`src/rtl/aliens_march_ctrl.sv`:
```
// March command generator for the alien formation: frame-paced LEFT/RIGHT/DOWN
// pulses whose period shrinks as aliens are killed.
`timescale 1ns/1ps
module aliens_march_ctrl #(
   parameter int         BASE_PERIOD  = 30,
   parameter int         MIN_PERIOD   = 4,
   parameter int         SPEEDUP_STEP = 1,
   parameter logic [1:0] LEFT         = 2'd1,
   parameter logic [1:0] RIGHT        = 2'd2,
   parameter logic [1:0] DOWN         = 2'd3
) (
   input  logic       clk,
   input  logic       reset,
   input  logic       start,
   input  logic       frameTick,
   input  logic       canLeft,
   input  logic       canRight,
   input  logic       defeat,
   input  logic       victory,
   input  logic       killingAlien,
   output logic [1:0] motion,
   output logic       stepPulse,
   output logic [7:0] killCount,
   output logic       halted
);

   typedef enum logic [1:0] {IDLE, MARCH_R, MARCH_L, HALT} state_t;

   state_t      state, state_nxt;
   logic [7:0]  frame_cnt, frame_cnt_nxt, period;
   logic [1:0]  motion_nxt;
   logic        kill_prev, kill_edge, step_due;
   logic [15:0] slow_down, period_raw, period_calc;

   assign kill_edge = killingAlien & ~kill_prev & (state != HALT);

   // Subtraction saturates at zero before the floor is applied.
   always_comb begin
      slow_down   = 16'(killCount) * 16'(SPEEDUP_STEP);
      period_raw  = (slow_down >= 16'(BASE_PERIOD)) ? 16'd0 : 16'(BASE_PERIOD) - slow_down;
      period_calc = (period_raw < 16'(MIN_PERIOD)) ? 16'(MIN_PERIOD) : period_raw;
   end

   // >= rather than == so a period that shrank below the counter still fires next tick.
   assign step_due = (9'(frame_cnt) + 9'd1) >= 9'(period);

   always_ff @(posedge clk or negedge reset) begin
      if (!reset) state <= IDLE;
      else        state <= state_nxt;
   end

   always_comb begin
      state_nxt     = state;
      frame_cnt_nxt = frame_cnt;
      motion_nxt    = 2'd0;
      case (state)
         IDLE: begin
            if (start) begin
               state_nxt     = MARCH_R;
               frame_cnt_nxt = 8'd0;
            end
         end
         MARCH_R, MARCH_L: begin
            if (defeat || victory) begin
               state_nxt = HALT;
            end else if (frameTick) begin
               if (step_due) begin
                  frame_cnt_nxt = 8'd0;
                  if (state == MARCH_R) begin
                     if (canRight) motion_nxt = RIGHT;
                     else begin
                        motion_nxt = DOWN;
                        state_nxt  = MARCH_L;
                     end
                  end else begin
                     if (canLeft) motion_nxt = LEFT;
                     else begin
                        motion_nxt = DOWN;
                        state_nxt  = MARCH_R;
                     end
                  end
               end else begin
                  frame_cnt_nxt = frame_cnt + 8'd1;
               end
            end
         end
         HALT:    state_nxt = HALT;
         default: state_nxt = IDLE;
      endcase
   end

   always_ff @(posedge clk or negedge reset) begin
      if (!reset) begin
         frame_cnt <= 8'd0;
         motion    <= 2'd0;
         stepPulse <= 1'b0;
         halted    <= 1'b0;
         kill_prev <= 1'b0;
         killCount <= 8'd0;
         period    <= 8'(BASE_PERIOD);
      end else begin
         frame_cnt <= frame_cnt_nxt;
         motion    <= motion_nxt;
         stepPulse <= (motion_nxt != 2'd0);
         halted    <= (state_nxt == HALT);
         kill_prev <= killingAlien;
         if (kill_edge && killCount != 8'hFF) killCount <= killCount + 8'd1;
         period    <= period_calc[7:0];
      end
   end

endmodule

```
`config.mk`:
```
export PLATFORM = asap7
export DESIGN_NAME = aliens_march_ctrl
export DESIGN_NICKNAME = d
export VERILOG_FILES = /design/src/rtl/aliens_march_ctrl.sv
export SDC_FILE = /design/constraint.sdc
export NUM_CORES = 1
export LEC_CHECK = 0
export BUFFER_PORTS_ARGS = -buffer_cell BUFx2_ASAP7_75t_R
export CORE_ASPECT_RATIO = 1.5
export CORE_UTILIZATION = 51
export CORNER = BC
export DETAILED_ROUTE_END_ITERATION = 8
export GPL_TIMING_DRIVEN = 1
export PLACE_DENSITY = 0.73
export RECOVER_POWER = 50
export SETUP_SLACK_MARGIN = 40.0
export SLEW_MARGIN = 20
export SYNTH_ARGS = -nofsm -noshare
export SYNTH_HDL_FRONTEND = slang
export SYNTH_SLANG_ARGS = --single-unit
```
`constraint.sdc`:
```
# times in ps, capacitances in fF
create_clock -name clk -period 270 [get_ports clk]
set_input_delay 27 -clock clk [delete_from_list [all_inputs] [get_ports clk]]
set_output_delay 27 -clock clk [all_outputs]
set_load 1 [all_outputs]
```
Word level (Yosys, flattened, before mapping)
Index checks and enable logic that the tools add are counted.
Widths: inputs -> output; s select.
Operators by class
  bitwise operators: 3
  order comparisons: 3
  reduce and logical (&&, ||, !) cells: 7
  multipliers: 0
  equality and inequality tests: 9
  shift operators: 0
  div/mod/pow operators: 0
  $add $sub $neg: 4
  muxes and demuxes: 22
Operator list (count)
  $mux 8: 5
  $mux 2: 13
  $add 8x1->8 const B: 2
  $lt 16x3->1 const B: 1
  $mux 16: 1
  $pmux 8 s2: 1
  $add 8x1->9 const B: 1
  $ge 9x8->1: 1
  $sub 5x8->9 const A: 1
  $ge 8x5->1 const B: 1
  $ne 2x2->1 const B: 4
  $ne 8x8->1 const B: 1
  $eq 2x2->1 const B: 3
  $pmux 2 s3: 1
  $reduce_and 4->1: 1
  $reduce_bool 2->1: 2
  $and 1x1->1: 2
  $eq 2x1->1 const B: 1
  $logic_not 2->1: 1
  $reduce_or 2->1: 1
  $logic_and 1x1->1: 1
  $logic_or 1x1->1: 1
  $mux 1: 1
  $not 1->1: 1
Word-level totals
  output and inout port bits: 12
  memories kept: 0
  flip-flop bits (word level): 31
  bits in read-only memories: 0
  bits of input ports: 9
  bits in writable memories: 0
  word-level logic and storage cells: 56
  bits in latches: 0

Longest topological paths before layout
Gate-level depths: netlist of run 1.
  depth in word-level cells: 7
  gate-level depth with buffers: 8
  depth with buffers taken out: 6

Worst setup path before layout of run 1
No wires, ideal clock.
  path kind: flip-flop to flip-flop
  start point: register state[0]
  end point: register frame_cnt[7]
  data required time: 255.3 ps
  cell stages (with the launch flop): 7
  library setup time: 14.7 ps
  path buffers: 0
  clock period less this slack: 209.1 ps
  slack: 60.9 ps
  data arrival time: 194.4 ps
  cell sequence: DFFASRHQNx1 > INVx2 > MAJx2 > OR3x2 > OR5x1 > XOR2x2 > OA21x2
On the way
  word-level cells in the longest chain between the ends: 4
  elaborated cells on any way between the ends: 10
  those cells by class: 5 x eq/ne; 1 x mux; 4 x reduce/logical
Ends and longest elaborated chain
  start, declared: RTL line 29  | state_t state, state_nxt;
  start signal, assigned: RTL line 49  | else state <= state_nxt;
  $eq 2x1->1 / $eq 2x2->1 (equally long branches): RTL line 56  | case (state)
  $reduce_or 2->1: RTL line 56
  $ne 2x2->1 (no source line) / $reduce_bool 2->1 (equally long branches)
  $reduce_and 4->1 (no source line)
  end signal, assigned: RTL line 102  | frame_cnt <= frame_cnt_nxt;
  end, declared: RTL line 30  | logic [7:0] frame_cnt, frame_cnt_nxt, period;
Several ways; a longest one is shown, not always the timed one.
A chain may end at the register's enable or synchronous reset.

Worst setup path in the final report of run 1
  start point: register frame_cnt[1]
  end point: register frame_cnt[6]
On the way
  word-level cells in the longest chain between the ends: 6
  elaborated cells on any way between the ends: 7
  those cells by class: 2 x add/sub; 1 x order compare; 4 x mux
Ends and longest elaborated chain
  $add 8x1->9: RTL line 45  | assign step_due = (9'(frame_cnt) + 9'd1) >= 9'(period);
  $ge 9x8->1: RTL line 45
  $mux 8 (*): RTL line 67  | if (step_due) begin
  $mux 8 (*): RTL line 66  | end else if (frameTick) begin
  $mux 8 (*): RTL line 64  | if (defeat || victory) begin
  $pmux 8 s2 (*): RTL line 56
Mark *: on every way between the ends. The rest lies on a longest branch, timed or not. The select of a mux whose other input is x is not followed.

==> results.json, run 1 <==
{
  "cp.required_ps": 296,
  "synth_simple_gate_area_share_pct": 22.7,
  "yosysUniqueCellTypes": 32,
  "crit_chain": "OR3x1 > AO21x1 > OA211x2 > AOI22x1 > OA211x2 > OA211x2",
  "grt_max_degree": 29,
  "synthXorXnorAreaFrac_pct": 6.69,
  "cts_root_buffer": "BUFx2",
  "critPathMaxFanout": 7,
  "tritoncts": "built",
  "start_util_pct": 53.2,
  "vias_per_cell": 5.93,
  "seq_area_frac_synth_pct": 44.3,
  "overflow": 0,
  "grt_first_pass_wirelength_um": 706,
  "placed_area_um2": 28.0,
  "leakage_nw": 16.1,
  "synthAdderAreaFrac_pct": 0.547,
  "wl_per_cell_um": 1.47,
  "fmax_mhz": 4430,
  "synth_commonest_cells": "28 x DFFASRHQNx1, 22 x INVx1, 13 x AO21x1",
  "period_share_pct": 83.6,
  "syn_area_per_cell_um2": 0.141,
  "coreArea_um2": 45.1,
  "hold_depth": 2,
  "fin_area_um2": 29.2,
  "r2r_cells": 6,
  "syn_inst": 170,
  "max_stage_delay_ps": 65,
  "first_iter_violations": 12,
  "clk_latency_ps": 38,
  "io_buffers": 20,
  "yosys_warnings": 1,
  "syn_area_um2": 24.0,
  "fin_util_pct": 64.7,
  "fp.dieW_um": 7.60,
  "drv_cap": 0,
  "num_io_pins": 21,
  "grt_pass1_vias": 1697,
  "cp-end-kind": "register",
  "syn_to_final_growth_pct": 21.7,
  "power_mw": 0.279,
  "cp_common_cell": "OA211x2",
  "yosys-top-cells-area": "DFFASRHQNx1 44%, XNOR2x2 6.0%, AO21x1 4.7%",
  "worst_slew_pin_slew_ps": 91.8,
  "p_per_area_nw_per_um2": 9570,
  "ant_nets": 0,
  "finalCriticalPeriod_ps": 226,
  "first_pass_iters": 2,
  "hold_violations": 0,
  "gr-usage-all-layers_pct": 6.65,
  "layout-drive-gt1-share_pct": 34.1,
  "gp_congestion": 0.541,
  "synth_most_common_cell": "DFFASRHQNx1",
  "h-tree-depth": 1,
  "arrival_ps": 252,
  "ir_drop_v": 0.00702,
  "setup-tns-final_ps": 0,
  "drv_slew": 0,
  "outcome": "finished clean",
  "r2r_end": "frame_cnt[6]$_DFFE_PN0P_",
  "slowest_stage": "DFFASRHQNx1",
  "crit_type": "register to register",
  "yosysTopAreaCell": "DFFASRHQNx1",
  "r2r_start": "frame_cnt[1]$_DFFE_PN0P_",
  "regToRegSetupSlack_ps": 44,
  "setup_viol": 0,
  "cts_buffer_depth": 2,
  "clock_sinks": 28,
  "crit_buf_inv": 0,
  "startpoint_type": "register",
  "hold_path_class": "input pin to register",
  "num_antenna_cells": 0,
  "hp-start": "frameTick",
  "relSlewSlack_pct": 71.3,
  "ys_async_sr_fraction_pct": 100,
  "synthFlopType": "DFFASRHQNx1",
  "synth.top_cell.area_share_pct": 44.3,
  "die_height_um": 10.4,
  "finClkSkew_ps": 4.18,
  "yosys_register_bits": 28,
  "hold_end": "motion[0]$_DFF_PN0_",
  "cp_top_family": "compound AO/OA/AOI/OAI gates",
  "synth_comb_area_leader": "simple AND/OR/NAND/NOR gates",
  "via_count": 1697,
  "fillers": 268,
  "route.detailed.drc": 0,
  "nets": 236,
  "drt_wl_total_um": 420,
  "dieArea_um2": 79.0,
  "path_clk_slew_ps": 35,
  "synth_compound_area_share_pct": 19.3,
  "num_rows": 30,
  "hpwl_um": 329,
  "rsz0062_at_grt": "no",
  "cts_made_buffers": 3
}
==> logic make-up (layout without fill, tap and decap cells) <==
kind of cell / after synthesis / count (layout)
buffers and inverters: 28 / 57
AO/OA/AOI/OAI: 43 / 43
AND/OR/NAND/NOR: 59 / 59
XOR/XNOR: 10 / 10
flip-flops: 28 / 28
adder cells (fa/ha/maj): 1 / 1
other: 1 / 28
==> area by class of cell <==
class | count | area (µm²) | area share [%]
multi-input cells | 113 | 11.8 | 40.5
flip-flops and latches | 28 | 10.6 | 36.4
repair buffers | 29 | 2.25 | 7.70
well taps | 60 | 1.75 | 6.00
tie cells | 28 | 1.22 | 4.20
inverters | 24 | 1.12 | 3.85
clock buffers | 4 | 0.394 | 1.35
==> report_power, final <==
| part | switching [mW] | internal [mW] |
|---|---|---|
| logic | 0.0354 | 0.0386 |
| clock network | 0.0462 | 0.0320 |
| registers | 0.0130 | 0.114 |
| total | 0.0946 | 0.185 |
==> layout by cell type (no fill, tap or decap), drive strengths merged <==
cell,n
OR5,2
AOI22,1
AND5,3
INV,24
AOI21,2
NOR2,5
AO22,1
AND3,8
AND2,5
DFFASRHQN,28
AOI211,1
OA211,9
OR3,13
XNOR2,9
BUF,33
NAND2,12
AO221,1
OR2,6
TIEHI,28
AO21,13
OA21,10
MAJ,1
XOR2,1
OAI21,5
OR4,3
AND4,2
==> stage by stage <==
| step | hold slack [ps] | worst slack, ps | std cells |
|---|---|---|---|
| final | 2.07 | 44.3 | 286 |
| after detailed placement | 29.4 | 29.4 | 273 |
| after global routing | 0.520 | 39.0 | 286 |
| after CTS | 2.13 | 40.1 | 283 |
| after floorplan | 1.21 | 60.9 | 197 |
| after global placement | 29.4 | 34.1 | 273 |
==> timing repair <==
action | 4_1_cts | 5_1_grt
resized for setup | 0 | 0
hold endpoints to repair | 6 | 0
hold buffers | 3 | 0
pin swaps | 0 | 1
endpoints found under the setup margin | 1 | 1
setup buffers | 3 | 3
==> metal layers <==
layer  part of all wire [%]  wire length [µm]  global-route usage (%)  up-vias
M7                        0                 0                       0        -
M6                        0                 0                       0        0
M5                      4.0                17                    2.31        0
M4                      5.5                23                    1.61       15
M3                       60               252                    16.5       64
M2                       30               127                    11.3      950
M1                        -                 -                       -      668
==> registers in the layout, summed over array words and instances, names as in the netlist <==
register / count
frame_cnt: 8
killCount: 8
period: 5
motion: 2
state: 2
halted: 1
kill_prev: 1
stepPulse: 1
==> how the worst max path moves through the flow <==
stage / end / depth (start not counted) / slack (ps) / startpoint
finish: frame_cnt[6]$_DFFE_PN0P_ / 6 / 44 / frame_cnt[1]$_DFFE_PN0P_
global placement: frame_cnt[7]$_DFFE_PN0P_ / 6 / 34 / state[1]$_DFF_PN0_
CTS: frame_cnt[7]$_DFFE_PN0P_ / 7 / 40 / state[1]$_DFF_PN0_
detailed placement: frame_cnt[7]$_DFFE_PN0P_ / 6 / 29 / state[1]$_DFF_PN0_
floorplan: frame_cnt[7]$_DFFE_PN0P_ / 6 / 61 / state[0]$_DFF_PN0_
global route: frame_cnt[2]$_DFFE_PN0P_ / 8 / 39 / state[1]$_DFF_PN0_
Power figures use the tool's default switching activity.
==> run 2, diff against run 1 <==
Clock period 270 ps to 220 ps, I/O delays scaled along.
==> run 2 against run 1 <==
Utilization grew 3.4 points. Clock power grew 23%. Non-clock buffer count grew 16. Clock skew shrank 0.54 ps. Critical path type unchanged. Critical endpoint unchanged. Largest cell class unchanged. Highest routed layer unchanged.
==> results.json, run 2 (synthesis results as in run 1) <==
{
  "leakage_nw": 18.2,
  "fmax_mhz": 4690,
  "final_cell_mix": "28 x DFFASRHQNx1, 28 x TIEHIx1, 27 x BUFx2",
  "setup_viol": 0,
  "multi_input_area_um2": 11.9,
  "tritoncts": "built",
  "place_inst": 282,
  "first_iter_violations": 29,
  "route.detailed.drc": 0,
  "hold_violations": 0,
  "start_util_pct": 53.2,
  "grt_max_degree": 29,
  "cp.required_ps": 246,
  "cts_root_buffer": "BUFx2",
  "period_share_pct": 96.9,
  "setup-tns-final_ps": 0,
  "hpwl_um": 355,
  "num_antenna_cells": 0,
  "io_buffers": 20,
  "coreArea_um2": 45.1,
  "path_clk_slew_ps": 34,
  "fillers": 238,
  "drv_cap": 0,
  "r2r_start": "frame_cnt[0]$_DFFE_PN0P_",
  "startpoint_type": "register",
  "startpoint": "frame_cnt[0]$_DFFE_PN0P_",
  "num_io_pins": 21,
  "cts_made_buffers": 3,
  "first_pass_iters": 2,
  "rsz0062_at_grt": "yes",
  "num_rows": 30,
  "nets": 252,
  "layout-drive-gt1-share_pct": 38.8,
  "drt_wl_total_um": 452,
  "overflow": 0,
  "syn_to_final_growth_pct": 28.0,
  "finClkSkew_ps": 3.64,
  "fp.dieW_um": 7.60,
  "via_count": 1832,
  "finalCriticalPeriod_ps": 213,
  "outcome": "finished clean",
  "crit_type": "register to register",
  "dieArea_um2": 79.0,
  "r2r_cells": 6,
  "gr-usage-all-layers_pct": 7.08,
  "gp_congestion": 0.555,
  "clk_latency_ps": 38,
  "grt_first_pass_wirelength_um": 744,
  "worst_slew_pin_slew_ps": 94.0,
  "h-tree-depth": 1,
  "final_cell_count_no_fill": 302,
  "cp-end-kind": "register",
  "ir_drop_v": 0.00842,
  "wl_per_cell_um": 1.50,
  "die_height_um": 10.4,
  "critPathMaxFanout": 6,
  "p_per_area_nw_per_um2": 11800,
  "hp-start": "canLeft",
  "ant_nets": 0,
  "hold_path_class": "input pin to register",
  "grt_pass1_vias": 1796,
  "clock_sinks": 28,
  "hold_depth": 3,
  "vias_per_cell": 6.07,
  "regArea_um2": 10.6,
  "relSlewSlack_pct": 70.6,
  "cts_buffer_depth": 2,
  "top_regs": "frame_cnt (8), killCount (8), period (5)",
  "drv_slew": 0,
  "arrival_ps": 239
}
==> run 2: changes by cell type in the layout (fill, tap and decap cells not counted) <==
cell,delta
NOR2x2,+1
BUFx3,+15
BUFx6f,+1
NOR2x1,-1
==> run 2: worst paths after layout <==
check / slack, ps / to
setup / recovery: 7 / frame_cnt[6]$_DFFE_PN0P_
hold / removal: 3 / motion[1]$_DFF_PN0_
setup reg to reg: 7 / frame_cnt[6]$_DFFE_PN0P_
hold reg to reg: 48 / frame_cnt[5]$_DFFE_PN0P_
max in group asynchronous: 170 / period[2]$_DFF_PN1_
min in group asynchronous: 4 / frame_cnt[0]$_DFFE_PN0P_
==> run 2: repair_timing <==
action	in CTS	in global routing
setup endpoints to repair	16	16
setup buffers	10	2
endpoints found under the hold margin	27	0
gates resized for setup	0	1
pin swaps	10	6
hold buffers	4	0
==> run 2: layer usage <==
layer / wire length, µm / share of wire (%) / GRT usage, %
M2: 129 / 29 / 12.2
M5: 15 / 3.3 / 2.21
M6: 0 / 0 / 0
M4: 34 / 7.5 / 1.66
M7: 0 / 0 / 0
M3: 272 / 60 / 17.6
==> run 2: power by group <==
group	leakage [nW]	switching (mW)	internal [mW]
clock	0.283	0.0570	0.0393
combinational	14.9	0.0551	0.0613
sequential	3.06	0.00852	0.140
==> run 2: area by class of cell <==
class	count	share of cell area, %
Multi-Input combinational cell	113	38.7
Clock buffer	4	1.28
Sequential cell	28	34.6
Timing Repair Buffer	45	12.1
Tie cell	28	3.99
Tap cell	60	5.70
Inverter	24	3.66
==> run 2: worst max-delay path, cell delays in order (launching register included) <==
cell and delay [ps]:
DFFASRHQNx1 58, OR3x1 28, AO21x1 17, OA211x2 28, AOI22x1 17, OA211x2 30
OA211x2 22
==> run 2: through the flow <==
step	cell area (µm²)	utilization [%]	power [mW]	worst slack, ps	hold WS [ps]
5_1_grt	30.7	68.1	0.371	2.10	1.52
4_1_cts	30.4	67.6	0.360	8.02	2.87
6_report	30.7	68.1	0.361	6.89	3.10
3_5_place_dp	28.8	64.0	0.257	6.01	24.8
3_3_place_gp	28.8	64.0	0.255	10.2	24.6
2_1_floorplan	25.2	-	0.232	16.9	-3.79
==> run 3, diff against run 2 <==
Clock period 220 ps to 240 ps, I/O delays scaled along.
==> run 3 against run 2 <==
Worst hold slack improved by 2.5 ps. Combinational power fell by 8%. Register-to-register slack improved by 13 ps. Sequential power fell by 7%. Utilization rose by 0.81 points. Count of clock-buffer cells in the layout did not move. Critical path depth did not move. Largest cell class unchanged.
==> results.json, run 3 (synthesis results as in run 1) <==
{
  "outcome": "finished clean",
  "hold_path_class": "input pin to asynchronous set/reset pin",
  "ant_nets": 0,
  "syn_to_final_growth_pct": 29.5,
  "gr-usage-all-layers_pct": 6.86,
  "wl_per_cell_um": 1.45,
  "m2Wirelength_um": 137,
  "via_count": 1806,
  "cts_made_buffers": 3,
  "r2r_cells": 6,
  "num_rows": 30,
  "grt_first_pass_wirelength_um": 721,
  "p_seq_share_pct": 41.5,
  "final_cell_mix": "28 x DFFASRHQNx1, 28 x TIEHIx1, 27 x BUFx2",
  "leakage_nw": 18.7,
  "p_int_mw": 0.222,
  "relSlewSlack_pct": 71.3,
  "period_share_pct": 91.7,
  "regArea_um2": 10.6,
  "h-tree-depth": 1,
  "clock_sinks": 28,
  "overflow": 0,
  "power_frac_clock_pct": 26.4,
  "hpwl_um": 330,
  "start_util_pct": 53.2,
  "critPathMaxFanout": 6,
  "grt_max_degree": 29,
  "switching_share_pct": 33.1,
  "route.detailed.drc": 0,
  "top_regs": "frame_cnt (8), killCount (8), period (5)",
  "num_antenna_cells": 0,
  "cts_buffer_depth": 2,
  "drv_slew": 0,
  "hold_violations": 0,
  "cp.required_ps": 268,
  "fp.dieW_um": 7.60,
  "first_iter_violations": 49,
  "multi_input_area_um2": 11.9,
  "worst_slew_pin_slew_ps": 92.0,
  "layout-drive-gt1-share_pct": 39.3,
  "setup-tns-final_ps": 0,
  "vias_per_cell": 5.94,
  "r2r_start": "state[0]$_DFF_PN0_",
  "nets": 254,
  "die_height_um": 10.4,
  "fin_area_um2": 31.0,
  "rsz0062_at_grt": "yes",
  "finClkSkew_ps": 4.29,
  "path_clk_slew_ps": 34,
  "p_per_area_nw_per_um2": 10700,
  "p_sw_mw": 0.110,
  "first_pass_iters": 3,
  "crit_type": "register to register",
  "r2r_end": "frame_cnt[7]$_DFFE_PN0P_",
  "io_buffers": 20,
  "power_mw": 0.332,
  "clk_latency_ps": 38,
  "grt_pass1_vias": 1745,
  "gp_congestion": 0.557,
  "coreArea_um2": 45.1,
  "drt_wl_total_um": 440,
  "finalCriticalPeriod_ps": 220,
  "ir_drop_v": 0.00596,
  "regToRegSetupSlack_ps": 20,
  "setup_viol": 0,
  "num_io_pins": 21,
  "drv_cap": 0,
  "cts_root_buffer": "BUFx2",
  "fmax_mhz": 4540,
  "wl_m3_um": 265,
  "power.share.combinational_pct": 32.1,
  "routed-wl-m4_um": 22,
  "cp-end-kind": "register",
  "tritoncts": "built",
  "startpoint_type": "register",
  "placed_area_um2": 28.2,
  "dieArea_um2": 79.0,
  "fillers": 253,
  "arrival_ps": 248
}
-- run 3: changes by cell type in the layout (fill, tap and decap cells not counted), sizes merged --
cell / before / now
BUF: 49 / 51
-- run 3: final cells by class --
| type | count | share of cell area (%) |
|---|---|---|
| multi-input cells | 113 | 38.2 |
| well taps | 60 | 5.64 |
| clock buffers | 4 | 1.27 |
| inverters | 24 | 3.66 |
| tie cells | 28 | 3.95 |
| repair buffers | 47 | 13.1 |
| flip-flops and latches | 28 | 34.2 |
-- run 3: per-layer routing --
metal / track usage [%] / share of wire [%]
M7: 0 / 0
M6: 0 / 0
M5: 2.11 / 3.2
M4: 1.51 / 5.0
M3: 17.0 / 60
M2: 12.1 / 31
-- run 3: critical path: stages (launching register included) --
cell and delay (ps):
DFFASRHQNx1 56, INVx1 21, MAJx2 26, OR3x2 29, OR5x1 36, XOR2x2 25, OA21x2 16
-- run 3: per-stage QoR --
step,hold WS [ps],utilization (%),std cells,setup slack [ps]
6_report,5.62,68.9,304,19.9
5_1_grt,4.85,68.9,304,14.8
3_3_place_gp,26.2,62.7,276,25.1
3_5_place_dp,26.2,62.7,276,21.5
4_1_cts,6.28,66.7,294,24.2
2_1_floorplan,-1.79,-,197,36.9
-- run 3: how the worst max path moves through the flow --
stage / startpoint / end / slack (ps) / cells after the start
6_report: state[0]$_DFF_PN0_ / frame_cnt[7]$_DFFE_PN0P_ / 20 / 6
5_1_grt: state[0]$_DFF_PN0_ / frame_cnt[7]$_DFFE_PN0P_ / 15 / 6
4_1_cts: state[0]$_DFF_PN0_ / frame_cnt[7]$_DFFE_PN0P_ / 24 / 6
3_5_place_dp: state[1]$_DFF_PN0_ / frame_cnt[7]$_DFFE_PN0P_ / 22 / 6
3_3_place_gp: state[1]$_DFF_PN0_ / frame_cnt[7]$_DFFE_PN0P_ / 25 / 6
2_1_floorplan: frame_cnt[1]$_DFFE_PN0P_ / frame_cnt[1]$_DFFE_PN0P_ / 37 / 6
-- run 3: power by group through the flow --
stage	logic, mW	clock network (mW)	registers, mW
6_report	0.107	0.0876	0.138
5_1_grt	0.111	0.0928	0.139
4_1_cts	0.0943	0.0885	0.139
3_5_place_dp	0.0813	0	0.146
3_3_place_gp	0.0800	0	0.146
2_1_floorplan	0.0733	0	0.139
-- run 3: what timing repair did --
action                     in CTS  in global routing
gates cloned                    0                  0
hold buffers                    4                  0
gates resized for setup         3                  1
setup endpoints to repair      14                 13
setup buffers                  10                 10
pin swaps                       7                 15
hold endpoints to repair       27                  0
